**config.mk**
```make
export PLATFORM = asap7
export DESIGN_NAME = lsu_mem_ctrl
export DESIGN_NICKNAME = d
export VERILOG_FILES = /design/src/rtl/lsu_pkg.sv /design/src/rtl/lsu_align.sv /design/src/rtl/lsu_mem_ctrl.sv
export SDC_FILE = /design/constraint.sdc
export NUM_CORES = 1
export LEC_CHECK = 0
export ABC_AREA = 1
export BUFFER_PORTS_ARGS = -buffer_cell BUFx2_ASAP7_75t_R
export CAP_MARGIN = 15
export CORE_MARGIN = 0.5
export CORE_UTILIZATION = 58
export CORNER = TC
export CTS_CLUSTER_DIAMETER = 8
export CTS_CLUSTER_SIZE = 14
export DETAILED_ROUTE_END_ITERATION = 10
export PLACE_DENSITY = 0.83
export SLEW_MARGIN = 20
export SYNTH_ARGS = -nofsm -noshare
export SYNTH_HDL_FRONTEND = slang
export SYNTH_HIERARCHICAL = 1
export SYNTH_MINIMUM_KEEP_SIZE = 0
export SYNTH_SLANG_ARGS = --single-unit
```
**constraint.sdc**
```tcl
# times in ps, capacitances in fF
create_clock -name clk -period 1050 [get_ports clk]
set_clock_uncertainty 5 [all_clocks]
set_input_delay 210 -clock clk [delete_from_list [all_inputs] [get_ports clk]]
set_output_delay 210 -clock clk [all_outputs]
set_load 1 [all_outputs]
```
**src/rtl/lsu_pkg.sv**
```systemverilog
// ============================================================================
// Module      : lsu_pkg
// Description : Shared types and helpers for the lsu_mem_ctrl load/store unit.
// Revision    : 1.0 - initial release
// ============================================================================
`default_nettype none

package lsu_pkg;

    localparam int c_DATA_W = 64;
    localparam int c_ADDR_W = 32;

    typedef enum logic [1:0] {
        SZ_B = 2'd0,
        SZ_H = 2'd1,
        SZ_W = 2'd2,
        SZ_D = 2'd3
    } size_e;

    typedef enum logic [1:0] {
        FLT_NONE     = 2'd0,
        FLT_MISALIGN = 2'd1,
        FLT_ROM      = 2'd2,
        FLT_RANGE    = 2'd3
    } fault_e;

    typedef enum logic [2:0] {
        ST_IDLE   = 3'd0,
        ST_LOAD   = 3'd1,
        ST_STORE  = 3'd2,
        ST_RMW_RD = 3'd3,
        ST_RMW_WR = 3'd4,
        ST_RESP   = 3'd5,
        ST_FAULT  = 3'd6
    } state_e;

    // Low-order byte-address bits that must be zero for a naturally aligned access.
    function automatic logic [2:0] align_mask(input size_e size);
        case (size)
            SZ_B:    align_mask = 3'b000;
            SZ_H:    align_mask = 3'b001;
            SZ_W:    align_mask = 3'b011;
            default: align_mask = 3'b111;
        endcase
    endfunction

    function automatic logic [c_DATA_W-1:0] lane_mask(input size_e size);
        case (size)
            SZ_B:    lane_mask = 64'h0000_0000_0000_00FF;
            SZ_H:    lane_mask = 64'h0000_0000_0000_FFFF;
            SZ_W:    lane_mask = 64'h0000_0000_FFFF_FFFF;
            default: lane_mask = 64'hFFFF_FFFF_FFFF_FFFF;
        endcase
    endfunction

endpackage

`default_nettype wire

```
**src/rtl/lsu_align.sv**
```systemverilog
// ============================================================================
// Module      : lsu_align
// Description : Combinational lane extract/extend for loads and lane merge
//               for read-modify-write stores.
// Revision    : 1.0 - initial release
// ============================================================================
`default_nettype none

module lsu_align
    import lsu_pkg::*;
(
    input  logic [c_DATA_W-1:0] i_rd_data,
    input  logic [c_DATA_W-1:0] i_wdata,
    input  logic [2:0]          i_offset,
    input  size_e               i_size,
    input  logic                i_unsigned,
    output logic [c_DATA_W-1:0] o_load_data,
    output logic [c_DATA_W-1:0] o_merged
);

    logic [5:0]          w_shamt;
    logic [c_DATA_W-1:0] w_mask;
    logic [c_DATA_W-1:0] w_lane;

    assign w_shamt = {i_offset, 3'b000};
    assign w_mask  = lane_mask(i_size);
    assign w_lane  = (i_rd_data >> w_shamt) & w_mask;

    always_comb begin
        o_load_data = w_lane;
        if (!i_unsigned) begin
            case (i_size)
                SZ_B:    o_load_data = {{56{w_lane[7]}},  w_lane[7:0]};
                SZ_H:    o_load_data = {{48{w_lane[15]}}, w_lane[15:0]};
                SZ_W:    o_load_data = {{32{w_lane[31]}}, w_lane[31:0]};
                default: o_load_data = w_lane;
            endcase
        end
    end

    // Only aligned accesses reach here, so the shifted lane never wraps past bit 63.
    assign o_merged = (i_rd_data & ~(w_mask << w_shamt)) | ((i_wdata & w_mask) << w_shamt);

endmodule

`default_nettype wire

```
**src/rtl/lsu_mem_ctrl.sv**
```systemverilog
// ============================================================================
// Module      : lsu_mem_ctrl
// Description : Load/store controller converting byte/half/word/double core
//               accesses into whole-word memory cycles (RMW for sub-word
//               stores). Optional ROM store guard: LSU_ROM_GUARD_EN.
// Revision    : 1.0 - initial release
// ============================================================================
`default_nettype none

module lsu_mem_ctrl
    import lsu_pkg::*;
#(
    parameter int MEM_SIZE = 256,
    parameter int ROM_SIZE = 16
) (
    input  logic                clk,
    input  logic                rst,
    input  logic                req_valid,
    output logic                req_ready,
    input  logic                req_we,
    input  logic [1:0]          req_size,
    input  logic                req_unsigned,
    input  logic [c_ADDR_W-1:0] req_addr,
    input  logic [c_DATA_W-1:0] req_wdata,
    output logic                resp_valid,
    output logic [c_DATA_W-1:0] resp_rdata,
    output logic [1:0]          resp_fault,
    output logic [c_ADDR_W-1:0] mem_addr,
    output logic [c_DATA_W-1:0] mem_wr_data,
    output logic                mem_wr_enable,
    output logic                mem_rd_enable,
    input  logic [c_DATA_W-1:0] mem_rd_data
);

    localparam logic [28:0] c_MEM_WORDS = 29'(MEM_SIZE);
`ifdef LSU_ROM_GUARD_EN
    localparam logic [28:0] c_ROM_WORDS = 29'(ROM_SIZE);
`endif

    state_e               r_state;
    state_e               w_next;
    logic                 r_we;
    size_e                r_size;
    logic                 r_unsigned;
    logic [c_ADDR_W-1:0]  r_addr;
    logic [c_DATA_W-1:0]  r_wdata;
    fault_e               r_fault;
    logic [c_DATA_W-1:0]  r_rdata;
    logic [c_DATA_W-1:0]  r_merged;

    fault_e               w_fault;
    logic                 w_accept;
    logic [c_ADDR_W-1:0]  w_word_addr;
    logic [c_DATA_W-1:0]  w_load_data;
    logic [c_DATA_W-1:0]  w_merged;

    assign w_accept    = req_valid && (r_state == ST_IDLE);
    assign w_word_addr = {r_addr[31:3], 3'b000};

    // Checks evaluated on the live request; earlier checks take priority.
    always_comb begin
        w_fault = FLT_NONE;
        if (|(req_addr[2:0] & align_mask(size_e'(req_size)))) begin
            w_fault = FLT_MISALIGN;
        end else if (req_addr[31:3] >= c_MEM_WORDS) begin
            w_fault = FLT_RANGE;
        end
`ifdef LSU_ROM_GUARD_EN
        else if (req_we && (req_addr[31:3] < c_ROM_WORDS)) begin
            w_fault = FLT_ROM;
        end
`endif
    end

    lsu_align u_align (
        .i_rd_data   (mem_rd_data),
        .i_wdata     (r_wdata),
        .i_offset    (r_addr[2:0]),
        .i_size      (r_size),
        .i_unsigned  (r_unsigned),
        .o_load_data (w_load_data),
        .o_merged    (w_merged)
    );

    always_ff @(posedge clk or posedge rst) begin
        if (rst) begin
            r_state <= ST_IDLE;
        end else begin
            r_state <= w_next;
        end
    end

    always_comb begin
        w_next        = r_state;
        req_ready     = 1'b0;
        resp_valid    = 1'b0;
        mem_rd_enable = 1'b0;
        mem_wr_enable = 1'b0;
        mem_addr      = '0;
        mem_wr_data   = '0;
        case (r_state)
            ST_IDLE: begin
                req_ready = 1'b1;
                if (req_valid) begin
                    if (w_fault != FLT_NONE) begin
                        w_next = ST_FAULT;
                    end else if (!req_we) begin
                        w_next = ST_LOAD;
                    end else if (size_e'(req_size) == SZ_D) begin
                        w_next = ST_STORE;
                    end else begin
                        w_next = ST_RMW_RD;
                    end
                end
            end
            ST_LOAD: begin
                mem_rd_enable = 1'b1;
                mem_addr      = w_word_addr;
                w_next        = ST_RESP;
            end
            ST_STORE: begin
                mem_wr_enable = 1'b1;
                mem_addr      = w_word_addr;
                mem_wr_data   = r_wdata;
                w_next        = ST_RESP;
            end
            ST_RMW_RD: begin
                mem_rd_enable = 1'b1;
                mem_addr      = w_word_addr;
                w_next        = ST_RMW_WR;
            end
            ST_RMW_WR: begin
                mem_wr_enable = 1'b1;
                mem_addr      = w_word_addr;
                mem_wr_data   = r_merged;
                w_next        = ST_RESP;
            end
            ST_RESP: begin
                resp_valid = 1'b1;
                w_next     = ST_IDLE;
            end
            ST_FAULT: begin
                resp_valid = 1'b1;
                w_next     = ST_IDLE;
            end
            default: begin
                w_next = ST_IDLE;
            end
        endcase
    end

    always_ff @(posedge clk or posedge rst) begin
        if (rst) begin
            r_we       <= 1'b0;
            r_size     <= SZ_B;
            r_unsigned <= 1'b0;
            r_addr     <= '0;
            r_wdata    <= '0;
            r_fault    <= FLT_NONE;
            r_rdata    <= '0;
            r_merged   <= '0;
        end else begin
            if (w_accept) begin
                r_we       <= req_we;
                r_size     <= size_e'(req_size);
                r_unsigned <= req_unsigned;
                r_addr     <= req_addr;
                r_wdata    <= req_wdata;
                r_fault    <= w_fault;
            end
            if (r_state == ST_LOAD) begin
                r_rdata <= w_load_data;
            end
            if (r_state == ST_RMW_RD) begin
                r_merged <= w_merged;
            end
        end
    end

    // Stores share the RESP state, so the load result is masked by the latched direction.
    assign resp_rdata = (r_state == ST_RESP && !r_we) ? r_rdata : '0;
    assign resp_fault = (r_state == ST_FAULT) ? r_fault : FLT_NONE;

endmodule

`default_nettype wire

```
Word-level counts from Yosys, hierarchy flattened
Index checks and enable logic that the tools add are counted.
{"block": "op_classes", "magnitude_cmp": 1, "n_reduce_logical": 13, "multipliers": 0, "muxes": 19, "n_shift": 3, "n_eq_ne": 12, "bitwise": 6, "add_sub_neg": 0, "div_mod_pow": 0}
{"op": "$pmux W64 S3", "n": 2}
{"op": "$and A64 B64 Y64", "n": 3}
{"op": "$mux W64", "n": 2}
{"op": "$pmux W64 S2", "n": 1}
{"op": "$shl A64 B6 Y64", "n": 2}
{"op": "$not A64 Y64", "n": 1}
{"op": "$or A64 B64 Y64", "n": 1}
{"op": "$shr A64 B6 Y64", "n": 1}
{"op": "$mux W32", "n": 1}
{"op": "$ge A29 B9 Y1 const B", "n": 1}
{"op": "$pmux W3 S3", "n": 2}
{"op": "$eq A3 B3 Y1 const B", "n": 3}
{"op": "$mux W2", "n": 4}
{"op": "$eq A2 B2 Y1 const B", "n": 3}
{"op": "$eq A3 B2 Y1 const B", "n": 2}
{"op": "$mux W3", "n": 2}
{"op": "$reduce_or A2 Y1", "n": 3}
{"op": "$reduce_or A3 Y1", "n": 2}
{"op": "$mux W1", "n": 5}
{"op": "$eq A2 B1 Y1 const B", "n": 2}
{"op": "$logic_not A2 Y1", "n": 2}
{"op": "$reduce_or A4 Y1", "n": 1}
{"op": "$and A3 B3 Y3", "n": 1}
{"op": "$eq A3 B1 Y1 const B", "n": 1}
{"op": "5 further kinds", "n": 6}
{"block": "word_totals", "latchBits": 0, "input_bits": 167, "n_memories": 0, "romBits": 0, "word_cells": 63, "mem_bits_rw": 0, "regBits": 233, "out_inout_bits": 166}

Longest topological paths before layout
Gate-level depths: netlist of run 1.
{"block": "depth", "ltp_word": 9, "ltp_mapped": 12, "depth_no_buf": 9}

By module
Netlist of run 1, hierarchy kept.
{"mod": "lsu_mem_ctrl", "seq_area_each_um2": 88.326, "area_per_inst_um2": 164.739, "cells_per_inst": 1142, "instances": 1}
{"mod": "lsu_align", "seq_area_each_um2": 0.000, "area_per_inst_um2": 86.591, "cells_per_inst": 914, "instances": 1}

Worst setup path after synthesis of run 1
No wires, ideal clock.
{"block": "synth_timing", "path_kind": "flip-flop to output port", "start": "reg r_state[2]", "end": "out mem_addr[10]", "path_slack_ps": 612.0, "arrival_time_ps": 223.0, "t_required_ps": 835.0, "path_buffers": 2, "path_stages_with_launch": 8, "path_cell_list": "DFFASRHQNx1 > INVx2 > AND3x1 > AO21x1 > BUFx6f > NOR2x2 > BUFx6f > NOR2x1"}
{"block": "synth_via", "elab_chain_cells": 3, "elab_cells_between_ends": 6, "classes_between": "4 x eq/ne; 1 x mux; 1 x reduce/logical"}
{"item": "start: declaration", "line_no": "lsu_mem_ctrl.sv:40", "rtl": "state_e r_state;"}
{"item": "start signal: assignment", "line_no": "lsu_mem_ctrl.sv:89", "rtl": "r_state <= w_next;"}
{"item": "$eq A3 B1 Y1, or another cell as far along", "line_no": "lsu_mem_ctrl.sv:101", "rtl": "case (r_state)"}
{"item": "$reduce_or A4 Y1 (no source line) (*)"}
{"item": "$mux W32 (*)", "line_no": "lsu_mem_ctrl.sv:101"}
{"item": "end: declaration", "line_no": "lsu_mem_ctrl.sv:28", "rtl": "output logic [c_ADDR_W-1:0] mem_addr,"}
Every way passes the cells marked *; elsewhere a longest branch is shown, timed or not.

Worst setup path in the final report of run 1
{"block": "layout_timing", "start": "reg r_state[2]", "end": "out mem_addr[26]"}
The elaborated chain is that of the path after synthesis.

==> results of run 1 <==
[worst max-delay path: stages, from the launching register on]
cell and delay, ps:
DFFASRHQNx1 55, BUFx3 72, INVx2 30, AND3x1 26, AO21x1 35, NOR2x2 76
NOR2x1 28, BUFx2 27
[kinds of logic after synthesis]
| logic type | after synthesis | synth area share |
|---|---|---|
| buf+inv | 377 | 0.0966 |
| other cells | 2 | 0.000348 |
| compound gates | 682 | 0.273 |
| simple gates | 762 | 0.278 |
| flops | 233 | 0.351 |
[metal layers]
| layer | vias up | GRT usage | part of all wire |
|---|---|---|---|
| M7 | - | 0 | 0 |
| M6 | 0 | 0 | 0 |
| M5 | 6 | 0.0623 | 0.063 |
| M4 | 349 | 0.0493 | 0.16 |
| M3 | 2054 | 0.328 | 0.48 |
| M2 | 11000 | 0.378 | 0.30 |
| M1 | 7465 | - | - |
[where the power goes]
group	total [mW]	internal, mW	leakage (nW)	switching [mW]
clock	0.154	0.0699	5.24	0.0839
combinational	1.23	0.497	154	0.730
sequential	0.490	0.410	38.2	0.0799
total	1.87	0.977	197	0.893
[worst max-delay path by stage]
stage,start,depth (start not counted),end,slack [ps]
4_1_cts,r_state[2],7,mem_addr[20],365
3_3_place_gp,r_addr[0],11,r_rdata[28],467
3_5_place_dp,r_addr[0],11,r_rdata[30],462
6_report,r_state[2],7,mem_addr[26],360
5_1_grt,r_state[2],7,mem_addr[26],345
2_1_floorplan,rst,1,r_addr[0],194
[cells in the final DEF, fill, tap and decap left out, types with 4 or more instances in the layout]
master	count
BUFx6f	5
OAI22x1	20
BUFx2	329
AND3x1	121
NOR2x1	320
NAND3x1	37
BUFx8	17
TIEHIx1	233
NAND2x1	143
OA21x2	42
INVx3	4
AO22x1	6
INVx1	186
AND2x2	96
INVx2	4
AO32x1	72
AOI21x1	85
BUFx3	16
OAI21x1	65
AO21x1	384
OR3x1	32
DFFASRHQNx1	233
OR2x2	6
[registers in the layout, indices dropped and copies added, names as in the netlist]
register    cells
r_merged       64
r_fault         2
r_rdata        64
r_we            1
r_unsigned      1
r_addr         32
r_size          2
r_state         3
r_wdata        64
[final cells by class]
class | instances | area [um^2]
fillers | 2396 | 143
clock inverters | 1 | 0.0875
inverters | 196 | 8.84
clock buffers | 21 | 3.72
tie cells | 236 | 10.3
repair buffers | 355 | 27.8
well taps | 152 | 4.43
multi-input cells | 1444 | 139
flip-flops and latches | 233 | 88.3
==> results.ini, run 1 <==
[clock_network]
cts.sinks = 233
cts_setup_buffers = 0
clk_pin_slew_worst_paths_ps = 18
root_buffer = BUFx4
htreeDepth = 1
numCtsBuffers = 20
cts_tree = built
clock_latency_ps = 101
ctsHoldBuffers = 0
clk_path_buf_depth = 3
cts.repair.resized = 0

[timing]
setup_viol = 0
fin_setup_tns_ps = 0
finalMaxSlewViolations = 0
fin_crit_sh = 0.657
hold_ws_ps = 57.2
rsz0062_at_grt = no
fin_crit_ps = 690
max_slew_margin = 0.122
hold_viol = 0
clock.fmax_ghz = 1.45
worst_slew_pin_slew_ps = 281
setup_ws_ps = 360

[critical_path]
rr_worst_depth = 11
rrSetupSlack_ps = 446
worst_ep_required_time_ps = 835
r2r_end = r_rdata[30]
critical_path.max_fanout = 71
critPathCaptureType = output pin
criticalPathCategory = reg2out
crit_arrival_ps = 475
r2r-start = r_addr[0]
start_kind = register

[drt]
drt-initial-drc-count = 649
wl_m2_mm = 2.04
wl_m4_mm = 1.06
wire_per_inst_um = 2.57
m3_length_mm = 3.24
firstDrtPassIters = 6
vias_per_cell = 7.90
num_vias = 20800
ant_nets = 0
drc = 0
routed_wl_mm = 6.77

[synthesis]
synth_top_area_cell = DFFASRHQNx1
yosys-top-cells-count = 384 x AO21x1, 320 x NOR2x1, 233 x DFFASRHQNx1, 191 x INVx1, 143 x NAND2x1
syn_avg_cell_area_um2 = 0.122
ys_ff_latch = 233
syn_inst = 2056
synth_flop_cell = DFFASRHQNx1
ys_seq_area_frac = 0.351
yosysMostFrequentCell = AO21x1
ys.warnings.count = 33
async_reset_ff_frac = 1.00
netlist_area_um2 = 251
netlist_top_cells_area = DFFASRHQNx1 35%, AO21x1 13%, NOR2x1 11%
yosysUniqueCellTypes = 33
yosysTopAreaCellShare = 0.351

[final_layout]
postLayoutCellArea_um2 = 282
final_util = 0.663
drive_above_1_share = 0.217
final_cells = 2638
syn_to_final_growth_pct = 12.3
layout.nets = 2653
diodes = 0

[power]
finalPower_mw = 1.87
p_leak_nw = 197
power_per_cell_area_nw_per_um2 = 6630
vdd_drop_max_uv = 3530

[die]
rows = 76
initial_utilization = 0.591
die_h_um = 21.8
core_area_um2 = 426
die_area_um2 = 476
io_pins = 333
die_x_um = 21.8

[grt]
grt_usage = 0.166
grt_max_degree = 143
grt_pass1_vias = 18500
grt-ovfl-total = 0
grt_pass1_wl_mm = 10.0

[placement]
dp_hpwl_mm = 5.13
port_buffers = 329
dp_slack_ps = 462
dpl_cell_area_um2 = 277
gp_congestion = 0.642
dp.cells = 2610

[min_path]
hold_end = r_fault[1]
min_path_cells = 1
hold_path_class = reg2reg
hp-start = r_fault[1]

[run]
maxCapViolations = 0

[status]
status = finished clean

No activity file was read; power rests on OpenSTA's default activity.
==> inputs of run 2 (changes only) <==
Clock period 1050 ps to 713 ps, I/O delays scaled along.
==> run 2 against run 1 <==
Against the previous run:
- the run now ends with slew limit unresolved
- first-iteration DRC count fell by 10%
- sequential power is 49% higher
- via count grew 0.89%
- register-to-register slack got worse by 280 ps
- count of clock-buffer cells in the layout rose by 3
- total power up 48%
- worst hold slack worse by 8.8 ps
- final cell count rose by 0.15%
- design area rose by 0.19%
- critical endpoint is now mem_addr[27]
==> results.ini, run 2 (synthesis results as in run 1) <==
[timing]
setup_viol = 0  ; unchanged
rsz0062_at_grt = no  ; unchanged
clock.fmax_ghz = 1.64
hold_viol = 0  ; unchanged
worst_slew_pin_slew_ps = 334  ; was 281 ps
finalMaxSlewViolations = 32  ; was 0
max_slew_margin = -0.0442  ; was 0.122
fin_setup_tns_ps = 0  ; unchanged
fin_crit_ps = 608
fin_crit_sh = 0.853

[min_path]
hold_path_class = in2async  ; was reg2reg

[critical_path]
rr_worst_depth = 9  ; was 11
criticalPathCategory = reg2out  ; unchanged
start_kind = register  ; unchanged
critical_path.max_fanout = 30  ; was 71
r2r-start = r_addr[1]  ; was r_addr[0]
r2r_end = r_rdata[59]  ; was r_rdata[30]
crit_arrival_ps = 461  ; was 475 ps
worst_ep_required_time_ps = 565  ; was 835 ps
critPathCaptureType = output pin  ; unchanged
rrSetupSlack_ps = 162  ; was 446 ps

[power]
power_per_cell_area_nw_per_um2 = 9780  ; was 6630 nW/um^2
vdd_drop_max_uv = 4050  ; was 3530 uV
p_leak_nw = 198  ; was 197 nW

[clock_network]
clk_pin_slew_worst_paths_ps = 19  ; was 18 ps
cts.repair.resized = 0  ; unchanged
root_buffer = BUFx4  ; unchanged
cts_setup_buffers = 0  ; unchanged
ctsHoldBuffers = 0  ; unchanged
clk_path_buf_depth = 3  ; unchanged
cts_tree = built  ; unchanged
numCtsBuffers = 22  ; was 20
cts.sinks = 233  ; unchanged
clock_latency_ps = 99  ; was 101 ps
htreeDepth = 1  ; unchanged

[run]
maxCapViolations = 0  ; unchanged

[status]
violations = slew limit
status = finished with violations  ; was finished clean

[die]
rows = 76  ; unchanged
initial_utilization = 0.591  ; unchanged
die_x_um = 21.8  ; unchanged
die_h_um = 21.8  ; unchanged
die_area_um2 = 476  ; unchanged
io_pins = 333  ; unchanged
core_area_um2 = 426  ; unchanged

[drt]
wl_m4_mm = 1.05  ; was 1.06 mm
num_vias = 21000  ; was 20,800
routed_wl_mm = 6.77  ; about the same
wl_m2_mm = 2.01  ; was 2.04 mm
drt-initial-drc-count = 584  ; was 649
ant_nets = 0  ; unchanged
m3_length_mm = 3.30  ; was 3.24 mm
wire_per_inst_um = 2.56  ; was 2.57 um
drc = 0  ; unchanged
vias_per_cell = 7.95  ; was 7.90
firstDrtPassIters = 4  ; was 6

[placement]
port_buffers = 329  ; unchanged
dp_hpwl_mm = 5.15  ; was 5.13 mm
dp.cells = 2612  ; was 2,610
gp_congestion = 0.643  ; was 0.642

[final_layout]
layout_commonest_cell = AO21x1  ; unchanged
final_cells = 2642  ; was 2,638
largestRegisters = r_merged (64), r_rdata (64), r_wdata (64)  ; unchanged
fillers = 2381  ; was 2,396
syn_to_final_growth_pct = 12.5  ; was 12.3%
layout_common_cells = 384 x AO21x1, 329 x BUFx2, 320 x NOR2x1  ; unchanged
layout.nets = 2653  ; unchanged
diodes = 0  ; unchanged
drive_above_1_share = 0.218  ; was 0.217

[grt]
grt_pass1_wl_mm = 10.0  ; about the same
grt_max_degree = 129  ; was 143
grt_usage = 0.165  ; was 0.166
grt-ovfl-total = 0  ; unchanged
grt_pass1_vias = 18500  ; about the same

-- run 2: layout make-up --
type	instances	area [um^2]	share of cell area
clock buffers	24	4.01	0.0142
tie cells	236	10.3	0.0365
inverters	196	8.86	0.0314
multi-input cells	1444	139	0.490
flip-flops and latches	233	88.3	0.312
clock inverters	4	0.831	0.00294
repair buffers	353	27.3	0.0964
well taps	152	4.43	0.0157
-- run 2: how the worst max path moves through the flow --
stage,startpoint,endpoint,cells after the start,slack (ps)
final,r_state[2],mem_addr[27],6,105
after global routing,r_state[2],mem_addr[20],6,84
after CTS,r_state[2],mem_addr[20],6,108
after detailed placement,r_addr[1],r_rdata[26],9,191
after global placement,r_addr[1],r_rdata[23],9,202
after floorplan,rst,r_addr[0],1,253
-- run 2: critical path: stages, from the launching register on --
cell and delay [ps]:
DFFASRHQNx1 116, INVx2 29, AND3x1 26, AO21x1 35, NOR2x2 77, NOR2x1 28
BUFx2 28
-- run 2: stage by stage --
| step | worst slack (ps) | power, mW | instance area [um^2] | hold slack, ps | utilization |
|---|---|---|---|---|---|
| floorplan | 253 | 2.27 | 262 | 53.1 | - |
| global placement | 202 | 2.47 | 277 | 55.0 | 0.651 |
| detailed placement | 191 | 2.49 | 277 | 55.7 | 0.651 |
| CTS | 108 | 2.73 | 282 | 48.5 | 0.662 |
| global route | 84.4 | 2.85 | 283 | 43.4 | 0.664 |
| finish | 105 | 2.77 | 283 | 48.4 | 0.664 |
-- run 2: report_power, final --
group / total [mW] / switching (mW) / internal, mW
Combinational: 1.79 / 1.07 / 0.728
Clock: 0.243 / 0.131 / 0.112
Sequential: 0.728 / 0.124 / 0.604
Total: 2.77 / 1.32 / 1.44
-- run 2: routing by layer --
layer	GRT usage	share of wire	vias up
M1	-	-	7469
M2	0.371	0.30	11100
M3	0.334	0.49	2058
M4	0.0527	0.15	354
M5	0.0560	0.057	16
M6	0	0.0012	6
M7	0.00129	0.0016	-
